File: src/rtl/partial_capture_fifo.sv
// -----------------------------------------------------------------------------
// partial_capture_fifo
//
// Captures output words of an upstream extracted partial circuit into a small
// FIFO so a consumer can drain them at its own pace. A word pushed on one CLK
// edge is visible at the head right after that edge; there is no same-cycle
// bypass when empty. Words arriving while the FIFO is full with no pop in the
// same cycle are dropped, and this sets the sticky overflow flag.
//
// Optional feature (compile-time macro):
//   PARTIAL_CAPTURE_PARITY_EN -- each entry also stores the even parity of the
//   captured word, and the stored parity of the head entry appears on O_parity.
//
// Parameters:
//   WIDTH  bits per captured word
//   DEPTH  number of entries (power of two, >= 2)
//
// Ports:
//   CLK         clock, all state updates on the rising edge
//   ASYNCRESET  asynchronous active-high reset
//   I           word from the upstream circuit
//   I_valid     capture I this cycle
//   clear       synchronous flush (pointers, count, overflow)
//   O           head-of-FIFO word, 0 while empty
//   O_valid     head holds a captured word (count != 0)
//   O_ready     consumer accepts O this cycle
//   count       occupied entries, 0..DEPTH
//   full        count == DEPTH
//   O_parity    stored parity of the head entry, 0 while empty (macro only)
//   overflow    sticky: a word was dropped since the last clear/reset
// -----------------------------------------------------------------------------
module partial_capture_fifo #(
    parameter int WIDTH = 5,
    parameter int DEPTH = 4
) (
    input  logic                     CLK,
    input  logic                     ASYNCRESET,
    input  logic [WIDTH-1:0]         I,
    input  logic                     I_valid,
    input  logic                     clear,
    output logic [WIDTH-1:0]         O,
    output logic                     O_valid,
    input  logic                     O_ready,
    output logic [$clog2(DEPTH):0]   count,
    output logic                     full,
`ifdef PARTIAL_CAPTURE_PARITY_EN
    output logic                     O_parity,
`endif
    output logic                     overflow
);

    localparam int AW = $clog2(DEPTH);
    localparam int CW = AW + 1;
`ifdef PARTIAL_CAPTURE_PARITY_EN
    localparam int EW = WIDTH + 1;
`else
    localparam int EW = WIDTH;
`endif

    logic [EW-1:0] mem [DEPTH];
    logic [AW-1:0] wr_ptr;
    logic [AW-1:0] rd_ptr;
    logic [EW-1:0] wr_word;
    logic [EW-1:0] head;
    logic          push;
    logic          pop;
    logic          drop;

    // Handshake. A pop frees a slot in the same cycle, so a full FIFO can
    // still accept a word when the consumer is draining.
    assign full    = (count == CW'(DEPTH));
    assign O_valid = (count != '0);
    assign pop     = O_valid && O_ready;
    assign push    = I_valid && (!full || pop);
    assign drop    = I_valid && full && !pop;

`ifdef PARTIAL_CAPTURE_PARITY_EN
    // Even parity: the stored bit makes the total number of ones even.
    assign wr_word = {^I, I};
`else
    assign wr_word = I;
`endif

    // Storage is never reset; the head is masked with O_valid instead so the
    // outputs read 0 whenever the FIFO is empty, including during reset.
    always_ff @(posedge CLK) begin
        if (push && !clear)
            mem[wr_ptr] <= wr_word;
    end

    assign head = mem[rd_ptr];
    assign O    = O_valid ? head[WIDTH-1:0] : '0;

`ifdef PARTIAL_CAPTURE_PARITY_EN
    assign O_parity = O_valid ? head[WIDTH] : 1'b0;
`endif

    // Pointers wrap naturally because DEPTH is a power of two.
    always_ff @(posedge CLK or posedge ASYNCRESET) begin
        if (ASYNCRESET) begin
            wr_ptr   <= '0;
            rd_ptr   <= '0;
            count    <= '0;
            overflow <= 1'b0;
        end else if (clear) begin
            // Flush wins over any push, pop or overflow event this cycle.
            wr_ptr   <= '0;
            rd_ptr   <= '0;
            count    <= '0;
            overflow <= 1'b0;
        end else begin
            if (push)
                wr_ptr <= wr_ptr + AW'(1);
            if (pop)
                rd_ptr <= rd_ptr + AW'(1);
            case ({push, pop})
                2'b10:   count <= count + CW'(1);
                2'b01:   count <= count - CW'(1);
                default: count <= count;
            endcase
            if (drop)
                overflow <= 1'b1;
        end
    end

endmodule

File: config.mk
export PLATFORM = ihp-sg13g2
export DESIGN_NAME = partial_capture_fifo
export DESIGN_NICKNAME = d
export VERILOG_FILES = /design/src/rtl/partial_capture_fifo.sv
export SDC_FILE = /design/constraint.sdc
export NUM_CORES = 1
export LEC_CHECK = 0
export BUFFER_PORTS_ARGS = -buffer_cell sg13g2_buf_2
export CORE_UTILIZATION = 55
export CTS_CLUSTER_DIAMETER = 60
export DETAILED_ROUTE_END_ITERATION = 7
export GPL_ROUTABILITY_DRIVEN = 0
export PLACE_DENSITY = 0.79
export SETUP_SLACK_MARGIN = 0.1
export SLEW_MARGIN = 15
export SYNTH_ARGS = -nofsm -noshare
export SYNTH_HDL_FRONTEND = slang
export SYNTH_SLANG_ARGS = --single-unit
File: constraint.sdc
create_clock -name CLK -period 2.5 [get_ports CLK]
set_input_delay 0.5 -clock CLK [delete_from_list [all_inputs] [get_ports CLK]]
set_output_delay 0.5 -clock CLK [all_outputs]
set_load 0.1 [all_outputs]
Word level (Yosys, flattened, before mapping) --
Memory sizes are Yosys's and may differ from the RTL's. Cells that the tools add are included.
Storage, ports and cells: bits in registers 8, memory bits (writable) 20, bits of input ports 10, output and inout port bits 11, word-level logic and storage cells 37, memories 1
Memory list:
- mem | depth 4, bits a word 5, rd ports 1, clocked after Yosys merged registers in 0, write ports 1, RTL line 60 | logic [EW-1:0] mem [DEPTH];
Cells by class: add/sub/neg operators 4, equality and inequality tests 3, muxes and demuxes 11, reductions and logical operators 14
Operators with widths (number):
- 2-to-1 mux 2 bit | 4
- case mux 3 bit (2 select lines) | 1
- nonzero test 2 bit | 3
- nonzero test 3 bit | 2
- logical AND 1 bit | 5
- 2-to-1 mux 5 bit | 1
- adder 2 x 1 -> 2 bit, second input constant | 2
- 2-to-1 mux 1 bit | 4
- adder 3 x 1 -> 3 bit, second input constant | 1
- equality test 3 bit, second input constant | 1
- logical NOT 1 bit | 3
- 2-to-1 mux 3 bit | 1
- subtractor 3 x 1 -> 3 bit, second input constant | 1
- equality test 2 x 1 -> 1 bit, second input constant | 1
- equality test 2 bit, second input constant | 1
- logical OR 1 bit | 1

Longest topological paths before layout --
Gate-level depths: netlist of run 1.
depth in word-level cells 7, depth in mapped cells 6, mapped depth without buffers 4

Worst setup path before layout of run 1 --
Ideal clock, no wire load.
path kind register -> output, from reg count[1], to out O[0], data arrival time 1.593 ns, required time 2.000 ns, setup slack 0.407 ns, stages on the path, launching flop included 4, path buffers 1, path through dfrbpq_1 or3_2 buf_1 and2_1
On the way: word-level cells in the longest chain between the ends 2
RTL lines:
- from (decl) | RTL line 44 | output logic [$clog2(DEPTH):0] count,
- from (signal assigned) | RTL line 117 | 2'b10: count <= count + CW'(1);
- from (signal assigned) | RTL line 118 | 2'b01: count <= count - CW'(1);
- from (signal assigned) | RTL line 119 | default: count <= count;
- nonzero test 3 bit | RTL line 72 | assign O_valid = (count != '0);
- net O_valid | RTL line 42 | output logic O_valid,
- 2-to-1 mux 5 bit | RTL line 92 | assign O = O_valid ? head[WIDTH-1:0] : '0;
- to (decl) | RTL line 41 | output logic [WIDTH-1:0] O,
The timed path passes the listed nets, and every way through them passes these cells.

Worst setup path after layout of run 1 --
from reg rd_ptr[0], to out O[3]
On the way: word-level cells in the longest chain between the ends 2
RTL lines:
- from (decl) | RTL line 62 | logic [AW-1:0] rd_ptr;
- from (signal assigned) | RTL line 115 | rd_ptr <= rd_ptr + AW'(1);
- memory (4 x 5 bit)
- 2-to-1 mux 5 bit | RTL line 92
Every way passes these cells.

==> results of run 1 <==
-- worst paths after layout --
path                                  end  slack, ns        from
worst max-delay path                 O[3]       0.81   rd_ptr[0]
worst min-delay path             overflow       0.30    overflow
worst max register to register  mem[0][0]       1.31    count[2]
worst min register to register   overflow       0.30    overflow
max in group asynchronous       rd_ptr[1]       1.80  ASYNCRESET
min in group asynchronous       wr_ptr[0]       0.67  ASYNCRESET
-- logic make-up after synthesis --
family	after synthesis	synth area share, %
other cells	1	0.286
xor+xnor	4	2.29
mux	25	21.8
compound gates	10	3.86
simple gates	36	14.2
buf+inv	9	3.57
flops	28	54.0
-- sequential cells by signal, indices dropped and copies added (netlist names) --
register and flops:
overflow 1, rd_ptr 2, wr_ptr 2, count 3, mem 20
-- metal layers --
metal | part of all wire, % | vias up | global-route usage (%)
Metal1 | - | 486 | -
Metal3 | 41 | 24 | 8.12
Metal5 | 0 | - | 0
Metal4 | 2.4 | 0 | 0
Metal2 | 56 | 405 | 15.2
-- layout make-up --
| cell class | instances | area (um^2) | area share [%] |
|---|---|---|---|
| multi-input cells | 75 | 1070 | 37.6 |
| clock buffers | 5 | 45.4 | 1.59 |
| inverters | 2 | 10.9 | 0.383 |
| repair buffers | 23 | 203 | 7.14 |
| flip-flops and latches | 28 | 1370 | 48.2 |
| tie cells | 20 | 145 | 5.10 |
-- placed cells by master (no fill, tap or decap) --
cell,instances
a21oi_1,6
or3_1,1
or3_2,1
nor2_1,6
dfrbpq_1,28
a22oi_1,1
nand2_1,3
mux2_1,20
or2_1,1
o21ai_1,2
mux4_1,5
xor2_1,3
inv_1,2
nor2_2,1
nand3_1,4
buf_1,3
nand2b_1,2
nor2b_1,3
a21oi_2,1
and2_1,7
nor4_2,1
and4_2,1
nand2b_2,1
buf_2,25
tiehi,20
xnor2_1,1
nor4_1,1
nand3b_1,2
nor2b_2,1
-- metrics by stage --
| stage | total power [mW] | hold slack [ns] | util (%) |
|---|---|---|---|
| final | 1.06 | 0.301 | 65.9 |
| after global routing | 1.10 | 0.322 | 65.9 |
| after CTS | 1.07 | 0.308 | 65.9 |
| after detailed placement | 0.947 | 0.286 | 64.8 |
| after global placement | 0.938 | 0.274 | 64.8 |
| after floorplan | 0.904 | 0.299 | - |
-- report_power, final --
group	switching, mW	internal, mW	total (mW)
clock	0.0901	0.0405	0.131
sequential	0.0379	0.722	0.760
combinational	0.0856	0.0868	0.172
total	0.214	0.849	1.06
-- worst max-delay path, cell delays in order (launching register included) --
cell and delay (ns):
dfrbpq_1 0.40, mux4_1 0.31, and2_1 0.08, buf_2 0.19
==> metrics.yaml, run 1 <==
slew_headroom_pct: 83.8
num_antenna_cells: 0
cts_buffers: 5
r2r_cells: 4
status: "complete, no violations"
fin_nets: 165
die_h_um: 103
clk_latency_ns: 0.21
synth.most_common_cell: "dfrbpq_1"
ys_warn_count: 1
drt_iter0_drc: 43
dp_hpwl_um: 2990
dr_wl_metal4_um: 95
cts_sinks: 28
design_area_um2: 2840
clk_pin_slew_worst_paths_ns: 0.08
period_minus_slack_ns: 1.69
avgSynthCellArea_um2: 22.5
core_area_um2: 4320
dpl_cell_area_um2: 2800
syn2layout_area_growth_pct: 12.1
stdcell_count: 153
yosysTopAreaCellShare_pct: 54.0
fin_skew_ns: 0.00980
period_share_pct: 67.5
dp_cells: 148
p_leak_nw: 105
setup_viol_count_final: 0
io_buffers: 20
grt_max_degree: 9
vias: 915
post-route-drc-count: 0
route.metal3.wl_um: 1620
crit_required_ns: 2.00
hold_path_depth: 2
routed_wl_um: 3940
final_hold_viol_count: 0
start_util_pct: 58.8
overflow: 0
power_density_nw_per_um2: 374
drive_above_1_share_pct: 20.9
nFillCells: 218
ctsHoldBuffers: 0
rsz0062_at_grt: "false"
post_cts_resized: 0
grtUsageTotal_pct: 5.59
max_freq_mhz: 592
ys.flop_type: "dfrbpq_1"
grt_pass1_vias: 957
drv_fanout: 0
place_ws_ns: 1.01
first_pass_iters: 4
vdd_drop_max_mv: 2.08
ys_top_cells_by_count: "dfrbpq_1 (28), mux2_1 (20), and2_1 (7), a21oi_1 (6), nor2_1 (6)"
end_kind: "output port"
fp.dieW_um: 103
htree_levels: 2
vias_per_cell: 5.98
ioPinCount: 21
synth.distinct_cells: 31
cap_violations: 0
clockBufferDepth: 2
hp-class: "reg2reg"
antenna_found_initial: 0
arrival_ns: 1.19
cts_root_buf: "buf_2"
synth-seq-area-share_pct: 54.0
nWellTaps: 0
yosysTopAreaCell: "dfrbpq_1"
postCtsSetupBuffers: 0
wl_per_cell_um: 25.8
die-area_um2: 10600
ys_ff_latch: 28
grt_pass1_wl_um: 6410
cts_tree: "done"
cp_max_fo: 7
synth_area_um2: 2540
drtAntennaViolNets: 0
wl_metal2_um: 2230
synthTopCellsByArea: "dfrbpq_1 (54%), mux2_1 (14%), mux4_1 (7.5%)"
crit_type: "reg2out"
drv_slew: 0
worst_pin_slew_ns: 0.407
rows: 17
postSynthCellCount: 113
fin_setup_tns_ns: 0
critPathLaunchType: "register"
worst_slack_ns: 0.812
Note: power is estimated with default switching activity, not from simulation.
==> inputs of run 2 (changes only) <==
==> constraint.sdc (replaced) <==
create_clock -name CLK -period 1.7 [get_ports CLK]
set_input_delay 0.34 -clock CLK [delete_from_list [all_inputs] [get_ports CLK]]
set_output_delay 0.34 -clock CLK [all_outputs]
set_load 0.1 [all_outputs]
==> run 2 against run 1 <==
Effect of this change: critical path depth unchanged; die area did not move; non-clock buffer count is 1 higher; routed wire length shrank 1.3%; worst setup slack lost 0.52 ns; hold slack worse by 0.0047 ns; final cell count is 2.6% higher; critical endpoint unchanged; cell area is 1.7% higher; sequential share of layout area fell by 0.60 points; clock skew down 0.0033 ns; via count rose by 0.22%.
==> metrics.yaml, run 2 (same netlist as run 1, synthesis figures left out) <==
cp_max_fo: 7
postCtsSetupBuffers: 0
fin_setup_tns_ns: 0
io_buffers: 20
die_h_um: 103
overflow: 0
period_minus_slack_ns: 1.41
power.share.clock_pct: 13.5
arrival_ns: 1.07
hold_start: "overflow"
rows: 17
end_kind: "output port"
hold_path_depth: 2
hp-class: "reg2reg"
internal_power_mw: 1.27
seqPwrFrac_pct: 70.4
clk_pin_slew_worst_paths_ns: 0.08
drt_iter0_drc: 10
final_cell_mix: "buf_2 (25), dfrbpq_1 (25), mux2_1 (20), tiehi (20), buf_1 (7)"
cts_buffers: 5
drv_fanout: 0
reg2reg_to: "mem[2][3]"
vdd_drop_max_mv: 3.43
cts_root_buf: "buf_2"
nWellTaps: 0
routed_wl_um: 3890
drive_above_1_share_pct: 26.1
syn2layout_area_growth_pct: 13.9
crit_required_ns: 1.36
regMostFlops: "mem"
dp_hpwl_um: 2920
nFillCells: 215
cts_tree: "done"
rsz0062_at_grt: "false"
vias_per_cell: 5.84
drtAntennaViolNets: 0
r2r_start: "count[2]"
grtUsageTotal_pct: 5.67
reg.largest.list: "mem (20), count (3)"
route.metal3.wl_um: 1710
wl_metal2_um: 2060
final_hold_viol_count: 0
p_comb_share_pct: 16.0
dr_wl_metal4_um: 119
critPathLaunchType: "register"
holdPathEnd: "overflow"
r2r_setup_slack_ns: 0.48
core_area_um2: 4320
sw_frac_of_total_pct: 19.8
clockBufferDepth: 2
grt_pass1_wl_um: 6340
stdcell_count: 157
crit_start: "rd_ptr[0]"
r2r_cells: 4
grt_pass1_vias: 962
fin_skew_ns: 0.00655
status: "complete, no violations"
post-route-drc-count: 0
vias: 917
period_share_pct: 82.7
die-area_um2: 10600
crit_type: "reg2out"
setup_viol_count_final: 0
p_total_mw: 1.59
maxUsedRoutingLayer: "Metal4"
p_leak_nw: 104
antenna_found_initial: 0
wl_per_cell_um: 24.8
worst_pin_slew_ns: 0.432
grt_max_degree: 9
start_util_pct: 58.8
drv_slew: 0
first_pass_iters: 4
max_freq_mhz: 712
num_antenna_cells: 0
clk_latency_ns: 0.22
p_sw_mw: 0.315
fin_nets: 166
slew_headroom_pct: 82.8
cts_sinks: 28
power_density_nw_per_um2: 549
ioPinCount: 21
htree_levels: 2
dp_cells: 149
fp.dieW_um: 103
largest_reg_flops: 20
cap_violations: 0
==> run 2: changes by cell type in the layout (fill, tap and decap cells not counted) <==
cell and delta:
and2_1 -5, and2_2 +5, buf_1 +4, dfrbpq_1 -3
dfrbpq_2 +3, nor2b_1 -1, nor2b_2 +1
==> run 2: how the worst max path moves through the flow <==
stage | to | depth (start not counted)
after floorplan | O[0] | 3
after detailed placement | O[3] | 3
final | O[3] | 3
after CTS | O[3] | 3
after global placement | O[2] | 3
after global routing | O[1] | 3
==> run 2: repair_timing <==
item | in CTS | in global routing
hold buffers | 0 | 0
gates resized for setup | 0 | 1
setup endpoints to repair | 0 | 3
==> run 2: worst max-delay path, stage by stage (launching register included) <==
cell and delay, ns:
dfrbpq_2 0.31, mux4_1 0.27, and2_2 0.09, buf_2 0.19
==> run 2: layout make-up <==
cell class,count,area [um^2],area share (%)
multi-input combinational,75,1080,37.4
tie,20,145,5.02
sequential,28,1380,47.6
inverter,2,10.9,0.376
timing repair buffer,24,210,7.28
clock buffer,8,67.1,2.32
==> run 2: per-layer routing <==
layer,up-vias,global-route usage (%)
Metal1,490,-
Metal2,404,14.3
Metal3,23,9.07
Metal4,0,0
Metal5,-,0
==> run 2: through the flow <==
stage	instance area, um^2	setup WS (ns)	util, %	hold WS (ns)
after CTS	2890	0.145	66.9	0.301
after detailed placement	2820	0.399	65.4	0.280
after global placement	2820	0.394	65.4	0.275
after global routing	2890	0.218	67.0	0.300
final	2890	0.295	67.0	0.297
after floorplan	2690	0.101	-	0.299
==> run 2: power by group through the flow <==
stage / Sequential [mW] / Combinational (mW) / Clock, mW
finish: 1.12 / 0.254 / 0.215
global route: 1.13 / 0.276 / 0.245
CTS: 1.12 / 0.257 / 0.219
detailed placement: 1.14 / 0.255 / 0
global placement: 1.13 / 0.249 / 0
floorplan: 1.12 / 0.209 / 0
